`src/rtl/hazard_unit.sv`:
```
// ============================================================================
// Module   : hazard_unit
// Brief    : Pipeline stall/flush controller with exception-mask FSM and
//            saturating stall/flush performance counters.
// Revision : 1.0
// ============================================================================
`default_nettype none

module hazard_unit #(
    parameter int CNT_W        = 16,
    parameter int EXC_MASK_CYC = 3
) (
    input  logic             clk,
    input  logic             reset,
    input  logic [4:0]       id_rs,
    input  logic [4:0]       id_rt,
    input  logic             id_uses_rt,
    input  logic             id_is_jr,
    input  logic             id_jump,
    input  logic             ex_memrd,
    input  logic [4:0]       ex_rt,
    input  logic             ex_regwr,
    input  logic [4:0]       ex_wr_addr,
    input  logic             mem_memrd,
    input  logic [4:0]       mem_wr_addr,
    input  logic             ex_branch_taken,
    input  logic             exc_req,
    output logic             pc_write,
    output logic             ifid_write,
    output logic             ifid_flush,
    output logic             idex_hazard,
    output logic             idex_special_hazard,
    output logic             exmem_flush,
    output logic             pc_src_exc,
    output logic             mask_active,
    output logic [CNT_W-1:0] stall_cycles,
    output logic [CNT_W-1:0] flush_events
);

    typedef enum logic [0:0] {
        RUN      = 1'b0,
        EXC_MASK = 1'b1
    } state_t;

    localparam logic [3:0] c_mask_init = 4'(EXC_MASK_CYC - 1);

    state_t           r_state;
    logic [3:0]       r_mcnt;
    logic [CNT_W-1:0] r_stall_cycles;
    logic [CNT_W-1:0] r_flush_events;

    logic w_lu;
    logic w_jrh;
    logic w_stall;
    logic w_p1;
    logic w_p2;
    logic w_p3;
    logic w_p4;

    assign w_lu = ex_memrd && (ex_rt != 5'd0) &&
                  ((ex_rt == id_rs) || (id_uses_rt && (ex_rt == id_rt)));

    assign w_jrh = id_is_jr &&
                   ((ex_regwr  && (ex_wr_addr  != 5'd0) && (ex_wr_addr  == id_rs)) ||
                    (mem_memrd && (mem_wr_addr != 5'd0) && (mem_wr_addr == id_rs)));

    assign w_stall = w_lu || w_jrh;

    // Priority decode; gated by reset so nothing advances while it is held.
    assign w_p1 = reset && (r_state == RUN) && exc_req;
    assign w_p2 = reset && !w_p1 && ex_branch_taken;
    assign w_p3 = reset && !w_p1 && !w_p2 && w_stall;
    assign w_p4 = reset && !w_p1 && !w_p2 && !w_p3 && id_jump;

    always_comb begin
        pc_write            = 1'b0;
        ifid_write          = 1'b0;
        ifid_flush          = 1'b0;
        idex_hazard         = 1'b0;
        idex_special_hazard = 1'b0;
        exmem_flush         = 1'b0;
        pc_src_exc          = 1'b0;
        if (reset) begin
            if (w_p1) begin
                ifid_flush          = 1'b1;
                idex_special_hazard = 1'b1;
                exmem_flush         = 1'b1;
                pc_src_exc          = 1'b1;
                pc_write            = 1'b1;
                ifid_write          = 1'b1;
            end else if (w_p2) begin
                ifid_flush          = 1'b1;
                idex_special_hazard = 1'b1;
                pc_write            = 1'b1;
                ifid_write          = 1'b1;
            end else if (w_p3) begin
                idex_hazard         = 1'b1;
            end else if (w_p4) begin
                ifid_flush          = 1'b1;
                pc_write            = 1'b1;
                ifid_write          = 1'b1;
            end else begin
                pc_write            = 1'b1;
                ifid_write          = 1'b1;
            end
        end
    end

    assign mask_active  = reset && (r_state == EXC_MASK);
    assign stall_cycles = r_stall_cycles;
    assign flush_events = r_flush_events;

    always_ff @(posedge clk or negedge reset) begin
        if (!reset) begin
            r_state        <= RUN;
            r_mcnt         <= 4'd0;
            r_stall_cycles <= '0;
            r_flush_events <= '0;
        end else begin
            case (r_state)
                RUN: begin
                    if (exc_req) begin
                        r_state <= EXC_MASK;
                        r_mcnt  <= c_mask_init;
                    end
                end
                EXC_MASK: begin
                    if (r_mcnt != 4'd0) begin
                        r_mcnt <= r_mcnt - 4'd1;
                    end else begin
                        r_state <= RUN;
                    end
                end
                default: begin
                    r_state <= RUN;
                    r_mcnt  <= 4'd0;
                end
            endcase

            if (w_p3 && !(&r_stall_cycles)) begin
                r_stall_cycles <= r_stall_cycles + 1'b1;
            end
            if ((w_p1 || w_p2 || w_p4) && !(&r_flush_events)) begin
                r_flush_events <= r_flush_events + 1'b1;
            end
        end
    end

endmodule

`default_nettype wire

```
`config.mk`:
```
export PLATFORM = ihp-sg13g2
export DESIGN_NAME = hazard_unit
export DESIGN_NICKNAME = d
export VERILOG_FILES = /design/src/rtl/hazard_unit.sv
export SDC_FILE = /design/constraint.sdc
export NUM_CORES = 1
export LEC_CHECK = 0
export ABC_CLOCK_PERIOD_IN_PS = 1900
export BUFFER_PORTS_ARGS = -buffer_cell sg13g2_buf_2
export CORE_MARGIN = 25
export CORE_UTILIZATION = 35
export DETAILED_ROUTE_END_ITERATION = 12
export HOLD_SLACK_MARGIN = 0.12
export PLACE_DENSITY = 0.57
export SETUP_SLACK_MARGIN = 0.05
export SLEW_MARGIN = 20
export SYNTH_ARGS = -nofsm -noshare
export SYNTH_HDL_FRONTEND = slang
export SYNTH_SLANG_ARGS = --single-unit
```
`constraint.sdc`:
```
create_clock -name clk -period 1.9 [get_ports clk]
set_input_delay 0.285 -clock clk [delete_from_list [all_inputs] [get_ports clk]]
set_output_delay 0.285 -clock clk [all_outputs]
set_load 0.1 [all_outputs]
```
`ihp-sg13g2_excerpts/config.mk`:
```
# Some lines of ihp-sg13g2/config.mk
# A value set with ?= is a default, which the design's own settings replace.
export DONT_USE_CELLS += \
sg13g2_lgcp_1 \
sg13g2_sighold \
sg13g2_slgcp_1 \
sg13g2_dfrbp_2
export CORE_MARGIN ?= 17.5
export PLACE_DENSITY ?= 0.65
export MIN_ROUTING_LAYER    ?= Metal2
export MAX_ROUTING_LAYER    ?= Metal5
```
`ihp-sg13g2_excerpts/tech.lef`:
```
# Some lines of ihp-sg13g2/lef/sg13g2_tech.lef
LAYER Metal1
  TYPE ROUTING ;
  DIRECTION HORIZONTAL ;
  PITCH 0.42 ;
  WIDTH 0.16 ;
END Metal1
LAYER Metal2
  TYPE ROUTING ;
  DIRECTION VERTICAL ;
  PITCH 0.48 ;
  WIDTH 0.20 ;
END Metal2
LAYER Metal3
  TYPE ROUTING ;
  DIRECTION HORIZONTAL ;
  PITCH 0.42 ;
  WIDTH 0.20 ;
END Metal3
LAYER Metal4
  TYPE ROUTING ;
  DIRECTION VERTICAL ;
  PITCH 0.48 ;
  WIDTH 0.20 ;
END Metal4
LAYER Metal5
  TYPE ROUTING ;
  DIRECTION HORIZONTAL ;
  PITCH 0.42 ;
  WIDTH 0.20 ;
END Metal5
# Some lines of ihp-sg13g2/lef/sg13g2_stdcell.lef
SITE CoreSite
  CLASS CORE ;
  SIZE 0.48 BY 3.78 ;
END CoreSite
```
`ihp-sg13g2_excerpts/setRC.tcl`:
```
# Some lines of ihp-sg13g2/setRC.tcl
# kohm/um and pF/um, for estimates until the routed wires are extracted.
set_layer_rc -layer Metal2 -resistance 2.53519E-03 -capacitance 1.69121E-04
set_layer_rc -layer Metal3 -resistance 1.54329E-03 -capacitance 1.82832E-04
set_layer_rc -layer Metal4 -resistance 6.31424E-04 -capacitance 1.66454E-04
set_layer_rc -layer Metal5 -resistance 6.84051E-04 -capacitance 8.57431E-05
set_wire_rc -signal -resistance 2.07259E-03 -capacitance 1.73072E-04
set_wire_rc -clock -resistance 2.48603E-03 -capacitance 1.44812E-04
```
`ihp-sg13g2_excerpts/cells.lib`:
```
/* An excerpt, not the whole library; the values are those that the flow read. It holds, for a
   selection of cell families, the type with the most total area after synthesis (run 1). It also
   covers part of the worst setup path after synthesis (run 1). Delay tables are given for some arcs
   of that path, cut to the rows and columns near its slews and loads. Of an arc's conditions, only
   those that set its delay on the path are kept. The other tables are samples, cut to their first
   index points. Everything else is left out. */
/* ihp-sg13g2/lib/sg13g2_stdcell_typ_1p20V_25C.lib */
library (sg13g2_stdcell_typ_1p20V_25C) {
  delay_model : table_lookup;
  capacitive_load_unit (1,pf);
  leakage_power_unit : "1pW";
  time_unit : "1ns";
  voltage_unit : "1V";
  input_threshold_pct_fall : 50;
  input_threshold_pct_rise : 50;
  nom_temperature : 25;
  nom_voltage : 1.2;
  output_threshold_pct_fall : 50;
  output_threshold_pct_rise : 50;
  slew_lower_threshold_pct_fall : 20;
  slew_lower_threshold_pct_rise : 20;
  slew_upper_threshold_pct_fall : 80;
  slew_upper_threshold_pct_rise : 80;
  operating_conditions (sg13g2_stdcell_typ_1p20V_25C) {
    process : 1;
    temperature : 25;
    voltage : 1.2;
  }
  power_lut_template (POWER_7x7ds1) {
    variable_1 : input_transition_time;
    variable_2 : total_output_net_capacitance;
  }
  lu_table_template (TIMING_DELAY_7x7ds1) {
    variable_1 : input_net_transition;
    variable_2 : total_output_net_capacitance;
  }
  power_lut_template (passive_POWER_7x1ds1) {
    variable_1 : input_transition_time;
  }
  cell (sg13g2_a21oi_1) {
    area : 9.072;
    pin (Y) {
      direction : "output";
      function : "!((A1*A2)+B1)";
      max_capacitance : 0.3;
      timing () {
        related_pin : "A2";
        timing_sense : negative_unate;
        timing_type : combinational;
        cell_rise (TIMING_DELAY_7x7ds1) {
          index_1 ("0.0186, 0.0966");
          index_2 ("0.001, 0.0234, 0.039");
          values ( \
            "0.0549455, 0.186451, 0.276798", \
            "0.0831245, 0.219637, 0.310125" \
          );
        }
      }
    }
    pin (A1) {
      direction : "input";
      capacitance : 0.00301392;
    }
    pin (A2) {
      direction : "input";
      capacitance : 0.00304949;
    }
    pin (B1) {
      direction : "input";
      capacitance : 0.00287829;
    }
  }
  cell (sg13g2_buf_1) {
    area : 7.2576;
    pin (X) {
      direction : "output";
      function : "A";
      max_capacitance : 0.3;
      timing () {
        related_pin : "A";
        timing_sense : positive_unate;
        timing_type : combinational;
        cell_fall (TIMING_DELAY_7x7ds1) {
          index_1 ("0.174, 0.3294, 0.6408");
          index_2 ("0.0648, 0.108");
          values ( \
            "0.256115, 0.352066", \
            "0.287209, 0.383192", \
            "0.32979, 0.425438" \
          );
        }
      }
    }
    pin (A) {
      direction : "input";
      capacitance : 0.00226339;
    }
  }
  cell (sg13g2_dfrbpq_1) {
    area : 48.9888;
    cell_leakage_power : 510.516;
    pin (Q) {
      direction : "output";
      function : "IQ";
      max_capacitance : 0.3;
    }
    pin (CLK) {
      direction : "input";
      capacitance : 0.00276968;
      internal_power () {
        rise_power (passive_POWER_7x1ds1) {
          index_1 ("0.0186, 0.0966");
          values ( \
            "0.0110468, 0.0106605" \
          );
        }
      }
    }
    pin (D) {
      direction : "input";
      capacitance : 0.00141962;
    }
    pin (RESET_B) {
      direction : "input";
      capacitance : 0.00508666;
    }
    ff (IQ,IQN) {
      clear : "RESET_B'";
      clocked_on : "CLK";
      next_state : "D";
    }
  }
  cell (sg13g2_nand4_1) {
    area : 10.8864;
    cell_leakage_power : 91.5718;
    pin (Y) {
      direction : "output";
      function : "!(A*B*C*D)";
      max_capacitance : 0.3;
      timing () {
        related_pin : "D";
        timing_sense : negative_unate;
        timing_type : combinational;
        cell_fall (TIMING_DELAY_7x7ds1) {
          index_1 ("0.0186, 0.0966");
          index_2 ("0.001, 0.0234");
          values ( \
            "0.0829563, 0.26089", \
            "0.108794, 0.289985" \
          );
        }
      }
    }
    pin (A) {
      direction : "input";
      capacitance : 0.00287103;
    }
    pin (B) {
      direction : "input";
      capacitance : 0.00301034;
    }
    pin (C) {
      direction : "input";
      capacitance : 0.00302907;
    }
    pin (D) {
      direction : "input";
      capacitance : 0.00299934;
    }
  }
  cell (sg13g2_nor2_1) {
    area : 7.2576;
    pin (Y) {
      direction : "output";
      function : "!(A+B)";
      max_capacitance : 0.3;
      timing () {
        related_pin : "A";
        timing_sense : negative_unate;
        timing_type : combinational;
        cell_rise (TIMING_DELAY_7x7ds1) {
          index_1 ("0.0186, 0.0966, 0.174");
          index_2 ("0.0648, 0.108");
          values ( \
            "0.410879, 0.65908", \
            "0.442904, 0.691418", \
            "0.471306, 0.720053" \
          );
        }
      }
    }
    pin (A) {
      direction : "input";
      capacitance : 0.00304068;
    }
    pin (B) {
      direction : "input";
      capacitance : 0.00291906;
    }
  }
  cell (sg13g2_nor2b_1) {
    area : 9.072;
    pin (Y) {
      direction : "output";
      function : "!(A+!B_N)";
      max_capacitance : 0.3;
      timing () {
        related_pin : "A";
        timing_sense : negative_unate;
        timing_type : combinational;
        cell_fall (TIMING_DELAY_7x7ds1) {
          index_1 ("0.6408, 1.263");
          index_2 ("0.0648, 0.108");
          values ( \
            "0.460062, 0.597672", \
            "0.635317, 0.822715" \
          );
        }
      }
    }
    pin (A) {
      direction : "input";
      capacitance : 0.00292348;
    }
    pin (B_N) {
      direction : "input";
      capacitance : 0.00226593;
    }
  }
  cell (sg13g2_nor3_1) {
    area : 9.072;
    pin (Y) {
      direction : "output";
      function : "!(A+B+C)";
      max_capacitance : 0.3;
      timing () {
        related_pin : "A";
        timing_sense : negative_unate;
        timing_type : combinational;
        cell_rise (TIMING_DELAY_7x7ds1) {
          index_1 ("0.0186, 0.0966");
          index_2 ("0.001, 0.0234, 0.039");
          values ( \
            "0.0767666, 0.275602, 0.412142", \
            "0.10234, 0.302984, 0.439952" \
          );
        }
      }
    }
    pin (A) {
      direction : "input";
      capacitance : 0.00301098;
    }
    pin (B) {
      direction : "input";
      capacitance : 0.00302226;
    }
    pin (C) {
      direction : "input";
      capacitance : 0.00289876;
    }
  }
  cell (sg13g2_nor4_1) {
    area : 10.8864;
    cell_leakage_power : 99.7618;
    pin (Y) {
      direction : "output";
      function : "!(A+B+C+D)";
      max_capacitance : 0.3;
    }
    pin (A) {
      direction : "input";
      capacitance : 0.00298675;
    }
    pin (B) {
      direction : "input";
      capacitance : 0.003003;
    }
    pin (C) {
      direction : "input";
      capacitance : 0.00297233;
    }
    pin (D) {
      direction : "input";
      capacitance : 0.00283259;
    }
  }
  cell (sg13g2_xor2_1) {
    area : 14.5152;
    cell_leakage_power : 184.817;
    pin (X) {
      direction : "output";
      function : "(A^B)";
      max_capacitance : 0.3;
      timing () {
        related_pin : "A";
        timing_sense : positive_unate;
        timing_type : combinational;
        when : "!B";
        cell_fall (TIMING_DELAY_7x7ds1) {
          index_1 ("0.0186, 0.0966, 0.174");
          index_2 ("0.001, 0.0234, 0.039");
          values ( \
            "0.0876569, 0.14919, 0.184604", \
            "0.116582, 0.179129, 0.214719", \
            "0.136023, 0.200303, 0.236138" \
          );
        }
      }
      internal_power () {
        related_pin : "B";
        rise_power (POWER_7x7ds1) {
          index_1 ("0.0186, 0.0966, 0.174");
          index_2 ("0.001, 0.0234, 0.039");
          values ( \
            "0.00742155, 0.00698425, 0.00675817", \
            "0.00669373, 0.00663575, 0.00648968", \
            "0.00653117, 0.00655329, 0.00644609" \
          );
        }
      }
    }
    pin (A) {
      direction : "input";
      capacitance : 0.00574527;
    }
    pin (B) {
      direction : "input";
      capacitance : 0.00513561;
    }
  }
}
```
=== Word level (Yosys, flattened, before mapping) ===
Index checks and enable logic that the tools add are counted.

* Flip-flop bits (word level): 37
* Latch bits: 0
* Bits in writable memories: 0
* Memory bits (read-only): 0
* Bits of input ports: 35
* Output and inout bits: 40
* Word-level logic and storage cells: 74
* Memories: 0

* $add $sub $neg: 3
* Multipliers: 0
* Divide/modulo/power cells: 0
* Magnitude comparators: 0
* Eq/ne operators: 6
* Shifts and indexed selects: 0
* Mux-type cells: 24
* Bitwise logic cells: 1
* Reductions and logical operators: 36

{| class="wikitable"
|+ Operators with widths
! operator !! number
|-
| 16-bit by 1-bit adder with 16-bit output, second input constant || 2
|-
| 16-bit AND reduction || 2
|-
| 5-bit == test || 4
|-
| 1-bit two-way mux || 20
|-
| 1-bit logical AND || 19
|-
| 5-bit nonzero test || 3
|-
| 4-bit two-way mux || 2
|-
| 4-bit case mux with 2 select lines || 1
|-
| 1-bit logical NOT || 5
|-
| 1-bit logical OR || 5
|-
| 4-bit nonzero test || 1
|-
| 4-bit by 1-bit subtractor with 4-bit output, second input constant || 1
|-
| 2-bit by 1-bit != test with 1-bit output, second input constant || 1
|-
| 2-bit != test, second input constant || 1
|-
| 1-bit case mux with 2 select lines || 1
|-
| 2-bit AND reduction || 1
|-
| 1-bit inverter || 1
|}

=== Logic depth before layout (Yosys ltp) ===
Gate-level depths: netlist (run 1).

* Word-level depth: 17
* Depth in mapped cells: 9
* Mapped depth without buffers: 7

=== Least setup slack after synthesis (run 1) ===
OpenSTA, ideal clock, no wires.

* Kind: input port to output port
* Start: input id_rs[1]
* End: output pc_write
* Arrival: 2.597 ns
* Required time: 1.615 ns
* Slack: -0.982 ns
* Stages on the path: 9
* Buffers on the path: 2
* Cell sequence: xor2_1 > nor3_1 > nand4_1 > a21oi_1 > nor2_1 > buf_4 > nor2_1 > nor2b_1 > buf_1

* Longest elaborated chain between the ends: 10
* Elaborated cells on any way between the ends: 15
* Classes of those cells: eq/ne (3); mux (4); reduce/logical (8)

{| class="wikitable"
|+ RTL lines
! what !! line !! source
|-
| start, declared || 15 || <nowiki>input logic [4:0] id_rs,</nowiki>
|-
| 5-bit == test (on tied branches) || 64, 65 ||
|-
| 1-bit logical AND (on tied branches) || 64, 65 ||
|-
| 1-bit logical OR || 64 || <nowiki>((ex_regwr && (ex_wr_addr != 5'd0) && (ex_wr_addr == id_rs)) ||</nowiki>
|-
| 1-bit logical AND || 63 || <nowiki>assign w_jrh = id_is_jr &&</nowiki>
|-
| 1-bit logical OR * || 67 || <nowiki>assign w_stall = w_lu || w_jrh;</nowiki>
|-
| 1-bit logical AND * || 72 || <nowiki>assign w_p3 = reset && !w_p1 && !w_p2 && w_stall;</nowiki>
|-
| 1-bit two-way mux * (4 in a row) || n/a ||
|-
| end, declared || 28 || <nowiki>output logic pc_write,</nowiki>
|}

Mark *: on every way between the ends. The rest lies on a longest branch, timed or not.

=== Worst setup path after layout (run 1) ===
* Start: input id_rs[1]
* End: output ifid_write

* Longest elaborated chain between the ends: 10
* Elaborated cells on any way between the ends: 15
* Classes of those cells: eq/ne (3); mux (4); reduce/logical (8)

{| class="wikitable"
|+ RTL lines
! what !! line !! source
|-
| 5-bit == test (on tied branches) || 64, 65 ||
|-
| 1-bit logical AND (on tied branches) || 64, 65 ||
|-
| 1-bit logical OR || 64 ||
|-
| 1-bit logical AND || 63 ||
|-
| 1-bit logical OR * || 67 ||
|-
| 1-bit logical AND * || 72 ||
|-
| 1-bit two-way mux * || 96 || <nowiki>end else if (w_p3) begin</nowiki>
|-
| 1-bit two-way mux * || 91 || <nowiki>end else if (w_p2) begin</nowiki>
|-
| 1-bit two-way mux * || 84 || <nowiki>if (w_p1) begin</nowiki>
|-
| 1-bit two-way mux * || 83 || <nowiki>if (reset) begin</nowiki>
|-
| end, declared || 29 || <nowiki>output logic ifid_write,</nowiki>
|}

Marked as above.

=== The excerpt's cells in the synthesized netlist (run 1) ===
{| class="wikitable"
|+ Cells by type
! library cell !! number !! area (µm²)
|-
| dfrbpq_1 || 37 || 1,812.6
|-
| xor2_1 || 23 || 333.8
|-
| nand4_1 || 19 || 206.8
|-
| nor4_1 || 13 || 141.5
|-
| nor3_1 || 8 || 72.6
|-
| nor2_1 || 8 || 58.1
|-
| buf_1 || 4 || 29.0
|-
| a21oi_1 || 2 || 18.1
|-
| nor2b_1 || 2 || 18.1
|-
| types not in the excerpt (20) || 101 || 1,075.9
|-
| total || 217 || 3,766.6
|}

=== Worst setup path after synthesis (run 1), arc by arc ===
OpenSTA, ideal clock, no wires.

* Kind: input port to output port
* Arrival at the input port: 0.2850 ns

{| class="wikitable"
|+ Arc by arc
! library cell !! pins !! transitions !! slew at the input (ns) !! load (pF) !! cell delay (ns)
|-
| xor2_1 || A->X || fall->fall || 0.0000 || 0.0030 || 0.0864
|-
| nor3_1 || A->Y || fall->rise || 0.0370 || 0.0031 || 0.1017
|-
| nand4_1 || D->Y || rise->fall || 0.0813 || 0.0030 || 0.1199
|-
| a21oi_1 || A2->Y || fall->rise || 0.0767 || 0.0065 || 0.1089
|-
| nor2_1 || B->Y || rise->fall || 0.0841 || 0.0217 || 0.1069
|-
| buf_4 || A->X || fall->fall || 0.0828 || 0.0278 || 0.1121
|-
| nor2_1 || A->Y || fall->rise || 0.0377 || 0.1030 || 0.6383
|-
| nor2b_1 || A->Y || rise->fall || 0.8464 || 0.1022 || 0.6515
|-
| buf_1 || A->X || fall->fall || 0.4848 || 0.1000 || 0.3865
|}

* Arrival: 2.5971 ns
* Required time: 1.6150 ns
* Slack: -0.9821 ns

==> results of run 1 <==
-- kinds of logic (layout without fill, tap and decap cells) --
logic type             after synthesis  after routing
AND/OR/NAND/NOR                     99             99
XOR/XNOR                            44             44
flip-flops                          37             37
buffers and inverters               18            110
AO/OA/AOI/OAI                       16             16
multiplexers                         3              3
-- cells in the mapped netlist (all sizes together) (3+ instances only) --
cell / number
nor2: 9
nand2b: 3
and3: 5
nand2: 14
o21ai: 10
nor4: 14
buf: 8
mux2: 3
nand3: 4
or2: 3
nor3: 8
xnor2: 21
and2: 13
dfrbpq: 37
nand4: 19
xor2: 23
inv: 10
-- how the worst max path moves through the flow --
stage	slack (ps)	start	to
final	260	id_rs[1]	ifid_write
after floorplan	-160	id_rs[0]	pc_write
after global routing	130	id_rs[0]	ifid_flush
after CTS	250	id_rs[0]	ifid_flush
after detailed placement	260	id_rs[0]	pc_write
after global placement	260	id_rs[0]	ifid_write
-- stage by stage --
step / total power, mW / TNS [ps]
after floorplan: 1.796 / -157.6
after global placement: 1.987 / 0
after detailed placement: 1.988 / 0
after CTS: 2.349 / 0
after global routing: 2.439 / 0
final: 2.323 / 0
-- sequential cells by signal, summed over array words and instances (netlist names) --
register / count
r_mcnt: 4
stall_cycles: 16
r_state: 1
flush_events: 16
-- area by class of cell --
type / count / area [sq um] / share of cell area (%)
multi-input cells: 162 / 1834 / 38.46
clock buffers: 9 / 130.6 / 2.739
inverters: 10 / 54.43 / 1.141
flip-flops and latches: 37 / 1813 / 38.00
repair buffers: 88 / 921.7 / 19.32
clock inverters: 3 / 16.33 / 0.3423
-- critical path: stages --
cell     delay, ps
buf_2           90
xor2_1         110
nor3_1         120
nand4_1        130
a21oi_1        150
nor2_2         110
nor2_2         130
nor2b_2        120
buf_16         110
-- per-layer routing --
metal	part of all wire (%)	vias up
Metal5	0	-
Metal4	0.22	0
Metal3	52	6
Metal2	48	784
Metal1	-	969
-- power by group through the flow --
stage               clock network (mW)  logic (mW)  registers, mW
global placement                     0       0.699           1.29
detailed placement                   0       0.700           1.29
global route                     0.409       0.736           1.29
CTS                              0.371       0.701           1.28
finish                           0.355       0.693           1.28
floorplan                            0       0.250           1.55
==> flow_summary.ini, run 1 <==
[outcome]
status = finished clean

[logic_synthesis]
synth_top_cell_area_share_pct = 48.12
yosysSeqAreaShare_pct = 48.12
synth.net_count = 252
synth_top_area_cell = dfrbpq_1
synth-xor-area-share_pct = 16.96
synth-main-ff-cell = dfrbpq_1
synth_warnings = 1
synthMuxAreaShare_pct = 1.445
synthesis.area_sq_mm = 0.003767
synth-compound-area-share_pct = 4.141
ys_types = 29
synth_cells = 217
synth-seq-cells = 37
syn_avg_cell_area_sq_um = 17.36
ys_top_cells_by_area = dfrbpq_1, xor2_1, xnor2_1
synth_comb_area_leader = simple AND/OR/NAND/NOR gates
synthSimpleGateAreaFrac_pct = 25.87

[drt]
drt_wl_total_microns = 8021
wl_metal2_microns = 3865
wl_metal4_microns = 18
post_drt_wl_per_cell_microns = 25.96
vias_per_cell = 5.693
drt_iter0_drc = 90
first_pass_iters = 4
metal3_length_microns = 4137
vias = 1759
drtAntennaViolNets = 0
drcViolationCount = 0

[die]
start_util_pct = 35.76
fp-row-count = 27
num_tap_cells = 0
fp.dieW_microns = 153.7
ios = 75
dieArea_sq_mm = 0.02364
core_region_area_sq_mm = 0.01053
die_y_microns = 153.7

[layout]
area_growth_pct = 26.64
final_cell_mix = buf_2, dfrbpq_1, xor2_1
fin_area_sq_mm = 0.004770
fill_cells = 640
instances_no_fill = 309
final_common_cell = buf_2
diodes = 0
nNetsFinal = 343
drive_gt1_share_pct = 29.45
final_util_pct = 45.29

[timing]
max_slew_margin_pct = 86.90
rsz0062_at_grt = false
clock_skew_ps = 3.630
hold_viol = 0
finalCritPeriodShare_pct = 86.18
period_minus_slack_ps = 1638
fanout_violations = 0
setup_slack_ps = 262.5
drv_slew = 0
max_freq_ghz = 0.6107
worstMarginPinSlew_ps = 328.4
holdWs_ps = 285.6
setup_violations = 0

[place]
io_buffers = 74
place_ws_ps = 259.4
gp_congestion = 0.5784
dp_cells = 297
dp_hpwl_microns = 6552
dpl-instance-area_sq_mm = 0.004623

[power]
power_density_mw_per_mm2 = 487.0
p_sw_mw = 0.7572
swShare_pct = 32.59
p_leak_nw = 387.2
vdd_drop_max_uv = 7762
power.internal_mw = 1.566
pwr-share-seq_pct = 54.9
combPwrFrac_pct = 29.8
p_clk_share_pct = 15.3

[clock_network]
post-cts-setup-buffer-count = 0
cts_buffers = 9
cts_hold_buf = 0
cts.path.max_buffers = 2
cts_tree = built
cts_sinks = 37
cts-root-buf = buf_4
clk_latency_ps = 220
cts_resized = 0
htree_levels = 3
path_clk_slew_ps = 40

[hold_path]
min_from = exc_req
min_path_cells = 4
holdCritPathClass = input pin to flop
hold_end = r_mcnt[0]

[global_routing]
antenna_found_initial = 0
use_metal2_pct = 10.24
grt-ovfl-total = 0
grt_first_pass_wirelength_microns = 12200
grt_pass1_vias = 1903
use_metal4_pct = 0
grt.total_usage_pct = 4.746
grt_max_degree = 9
metal3_usage_pct = 8.844
top_usage_layer = Metal2

[worst_setup_path]
cp.required_ps = 1620
r2r_cells = 8
path_class = input pin to output pin
r2r-end = flush_events[4]
rr_startpoint = flush_events[4]
worstSetupStartpointType = input pin
crit_fanout = 6
reg2reg_slack_ps = 350
cp_data_arrival_time_ps = 1350
cp-end-kind = output pin

[job]
drv_cap = 0
Note: power is estimated with default switching activity, not from simulation.
==> run 2: changes to the inputs <==
Settings changed: CAP_MARGIN set to 20, CORE_UTILIZATION 35 to 52, PLACE_DENSITY 0.57 to 0.81.
==> run 2 against run 1 <==
Compared with the run above:
- register-to-register slack worse by 40 ps
- sequential share of layout area is 0.86 points higher
- core utilization is 21 points higher
- largest power group unchanged
- final cell count rose by 0.32%
- non-clock buffer count is 1 higher
- setup slack gained 22 ps
- critical endpoint unchanged
- via count increased by 1.0%
- sequential power hardly changed
- die area decreased by 23%
==> flow_summary.ini, run 2 (synthesis gave the netlist of run 1 again) <==
[worst_setup_path]
cp.buffers_inverters = 2
cp.required_ps = 1620
cp-end-kind = output pin
worstSetupStartpointType = input pin
crit_fanout = 8
critPathMaxStageDelay_ps = 200
crit_family = simple AND/OR/NAND/NOR gates
path_cells = buf_2, xor2_1, nor3_1, nand4_1, a21oi_1, nor2_2, nor2_2, nor2b_2, buf_2
path_class = input pin to output pin
cp_data_arrival_time_ps = 1330
cp_slowest_cell = buf_2

[timing]
worstMarginPinSlew_ps = 315.6
fanout_violations = 0
setup_tns_ps = 0
clock_skew_ps = 2.431
period_minus_slack_ps = 1616
max_slew_margin_pct = 87.41
holdWs_ps = 283.8
rsz0062_at_grt = false
max_freq_ghz = 0.6188
setup_violations = 0
drv_slew = 0
finalCritPeriodShare_pct = 85.05
hold_viol = 0

[clock_network]
cts_resized = 0
htree_levels = 3
cts-root-buf = buf_4
cts_tree = built
cts_buffers = 9
cts.path.max_buffers = 2
cts_sinks = 37
post-cts-setup-buffer-count = 0
cts_hold_buf = 0
path_clk_slew_ps = 40
clk_latency_ps = 220

[global_routing]
grt_first_pass_wirelength_microns = 11770
grt-ovfl-total = 0
grt.total_usage_pct = 5.931
metal3_usage_pct = 10.23
use_metal4_pct = 0
use_metal2_pct = 13.88
grt_max_degree = 9
grt_pass1_vias = 1820
top_usage_layer = Metal2
antenna_found_initial = 0

[drt]
post_drt_wl_per_cell_microns = 24.76
drt_iter0_drc = 160
vias = 1777
first_pass_iters = 4
drtAntennaViolNets = 0
vias_per_cell = 5.732
drt_wl_total_microns = 7675
drcViolationCount = 0

[die]
num_tap_cells = 0
ios = 75
die_y_microns = 135.1
dieArea_sq_mm = 0.01825
start_util_pct = 53.62
core_region_area_sq_mm = 0.007025
fp-row-count = 22
fp.dieW_microns = 135.1

[hold_path]
holdCritPathClass = input pin to async pin

[layout]
area_growth_pct = 23.84
diodes = 0
final_cell_mix = buf_2, dfrbpq_1, xor2_1
nNetsFinal = 344
instances_no_fill = 310
drive_gt1_share_pct = 28.71
fill_cells = 353
final_common_cell = buf_2
final_util_pct = 66.40

[power]
power.internal_mw = 1.558
p_sw_mw = 0.7411
swShare_pct = 32.23
vdd_drop_max_uv = 2706
p_leak_nw = 173.3
power_mw = 2.299
pwr-share-seq_pct = 55.4
power_density_mw_per_mm2 = 492.9
p_clk_share_pct = 14.8
combPwrFrac_pct = 29.8

[job]
drv_cap = 0

[place]
dp_hpwl_microns = 6447
gp_congestion = 0.5812
dp_cells = 298
io_buffers = 74

[outcome]
status = finished clean
## run 2: cell types whose count changed in the layout (fill, tap and decap cells not counted), sizes merged
| cell | before | now |
|---|---|---|
| buf | 97 | 98 |
## run 2: metal layers
metal   vias up  wire length (microns)
Metal5        -                      0
Metal2      785                   3896
Metal3       19                   3706
Metal1      973                      -
Metal4        0                     72
## run 2: metrics by stage
| step | setup WS (ps) | area, sq um |
|---|---|---|
| after floorplan | -157.6 | 3803 |
| after global placement | 195.2 | 4518 |
| after detailed placement | 170.2 | 4518 |
| after CTS | 284.4 | 4665 |
| after global routing | 143.0 | 4665 |
| final | 284.0 | 4665 |
## run 2: path summary, 6_finish.rpt
kind / from / end / slack (ps) / cells after the start
setup / recovery: id_rs[0] / ifid_write / 280 / 9
hold / removal: reset / stall_cycles[0] / 280 / 1
setup reg to reg: flush_events[4] / flush_events[5] / 310 / 8
hold reg to reg: stall_cycles[10] / stall_cycles[10] / 290 / 1
max in group asynchronous: reset / stall_cycles[7] / 670 / 5
min in group clk: exc_req / r_mcnt[0] / 290 / 4
## run 2: power groups by stage
stage,combinational [mW],sequential (mW),clock (mW)
global route,0.725,1.29,0.382
CTS,0.690,1.28,0.350
floorplan,0.250,1.55,0
detailed placement,0.689,1.29,0
finish,0.685,1.27,0.340
global placement,0.681,1.29,0
## run 2: area by class of cell
cell class | count | area [sq um] | area share, %
clock buffers | 9 | 130.6 | 2.800
inverters | 10 | 54.43 | 1.167
repair buffers | 89 | 816.5 | 17.50
multi-input cells | 162 | 1834 | 39.32
clock inverters | 3 | 16.33 | 0.3501
flip-flops and latches | 37 | 1813 | 38.86
==> run 3: changes to the inputs <==
--- a/config.mk
+++ b/config.mk
@@ -9,4 +9,5 @@
 export BUFFER_PORTS_ARGS = -buffer_cell sg13g2_buf_2
 export CAP_MARGIN = 20
+export CORE_ASPECT_RATIO = 1.1
 export CORE_MARGIN = 25
 export CORE_UTILIZATION = 52
==> constraint.sdc (replaced) <==
create_clock -name clk -period 1.9 [get_ports clk]
set_input_delay 0.285 -clock clk [delete_from_list [all_inputs] [get_ports clk]]
set_output_delay 0.285 -clock clk [all_outputs]
set_load 0.05 [all_outputs]
==> run 3 against run 2 <==
Compared with the run above:
- wire length rose by 6.5%
- first-iteration DRC count is 12% lower
- global-route usage up 0.17 points
- sequential power about the same
- maximum frequency increased by 0.83%
- total power is 7.6% lower
- combinational power decreased by 27%
- via count rose by 3.2%
- die area about the same
- critical path type unchanged
- largest power group unchanged
- highest routed layer unchanged
==> flow_summary.ini, run 3 (synthesis gave the netlist of run 1 again) <==
[global_routing]
grt-ovfl-total = 0
antenna_found_initial = 0
grt_pass1_vias = 1877
grt.total_usage_pct = 6.098
grt_first_pass_wirelength_microns = 12400
grt_max_degree = 9

[worst_setup_path]
cp.required_ps = 1620
cp_data_arrival_time_ps = 1320
r2r_cells = 7
rr_startpoint = stall_cycles[0]
worstSetupStartpointType = input pin
critPathLaunch = id_rs[0]
crit_fanout = 8
cp_slowest_cell = buf_2
path_class = input pin to output pin
cp_common_cell = buf_2
reg2reg_slack_ps = 360
cp-end-kind = output pin
critPathMaxStageDelay_ps = 170
path_cells = buf_2, xor2_1, nor3_1, nand4_1, a21oi_1, o21ai_1, buf_1, buf_2

[clock_network]
cts-root-buf = buf_4
cts_sinks = 37
htree_levels = 3
cts.path.max_buffers = 2
cts_buffers = 9
cts_tree = built
post-cts-setup-buffer-count = 0
path_clk_slew_ps = 40
clk_latency_ps = 220

[die]
die_y_microns = 139.3
dieArea_sq_mm = 0.01826
fp-row-count = 23
num_tap_cells = 0
core_region_area_sq_mm = 0.007011
ios = 75
fp.dieW_microns = 131.2
start_util_pct = 53.73

[timing]
finalCritPeriodShare_pct = 84.35
period_minus_slack_ps = 1603
fanout_violations = 0
max_slew_margin_pct = 86.85
max_freq_ghz = 0.6240
worstMarginPinSlew_ps = 329.6
clock_skew_ps = 5.719
setup_violations = 0
rsz0062_at_grt = false
hold_viol = 0
setup_tns_ps = 0
drv_slew = 0

[place]
io_buffers = 74
gp_congestion = 0.5764
dpl-instance-area_sq_mm = 0.004487
dp_hpwl_microns = 6842

[layout]
seq_area_sq_mm = 0.001813
nNetsFinal = 345
final_common_cell = buf_2
fin_area_sq_mm = 0.004638
final_cell_mix = buf_2, dfrbpq_1, xor2_1
multi_input_area_sq_mm = 0.001834
diodes = 0
area_growth_pct = 23.12
drive_gt1_share_pct = 28.94
fill_cells = 354

[power]
p_leak_nw = 174.2
power_mw = 2.125
power_density_mw_per_mm2 = 458.2
vdd_drop_max_uv = 3502

[drt]
vias_per_cell = 5.897
first_pass_iters = 4
drt_wl_total_microns = 8174
drcViolationCount = 0
wl_metal4_microns = 144
drt_iter0_drc = 141
post_drt_wl_per_cell_microns = 26.28
top_layer = Metal4
drtAntennaViolNets = 0
vias = 1834
wl_metal2_microns = 4296
metal3_length_microns = 3733

[hold_path]
holdCritPathClass = input pin to async pin

[job]
drv_cap = 0

[outcome]
status = finished clean
==> run 3: worst max-delay path, delay by kind of cell <==
kind,cells,cell delay [ps]
and+or+nand+nor,2,290
xor gates and xnor gates,1,110
AOI/OAI and AO/OA,2,230
buffers and inverters,3,390
==> run 3: path summary, 6_finish.rpt <==
path,endpoint
setup / recovery,ifid_flush
hold / removal,r_mcnt[2]
setup reg to reg,stall_cycles[14]
hold reg to reg,flush_events[9]
max in group asynchronous,flush_events[1]
min in group clk,r_mcnt[0]
==> run 3: per-layer routing <==
layer / up-vias / GRT usage, %
Metal1: 976 / -
Metal5: - / 0
Metal2: 819 / 15.04
Metal4: 0 / 0
Metal3: 39 / 9.933
==> run 3: what timing repair did <==
item                                    4_1_cts  5_1_grt
gates resized for setup                       0        1
hold buffers                                  0        0
endpoints found under the setup margin        0        2
==> run 3: layout make-up <==
class                   count  share of cell area, %
multi-input cells         162                  39.55
flip-flops and latches     37                  39.08
repair buffers             90                  17.02
clock buffers               9                  2.817
inverters                  10                  1.174
clock inverters             3                 0.3521
==> run 3: stage by stage <==
step / utilization, % / cells / setup slack (ps) / hold WS (ps)
floorplan: - / 217 / 88.18 / 280.2
global placement: 64.00 / 299 / 243.2 / 279.7
detailed placement: 64.00 / 299 / 173.2 / 282.9
CTS: 66.10 / 311 / 192.6 / 267.3
global route: 66.15 / 311 / 188.6 / 259.8
finish: 66.15 / 311 / 297.4 / 278.4
==> run 3: power by group <==
group / total, mW / internal, mW / switching, mW
Clock: 0.352 / 0.178 / 0.174
Combinational: 0.499 / 0.174 / 0.326
Sequential: 1.27 / 1.20 / 0.0752
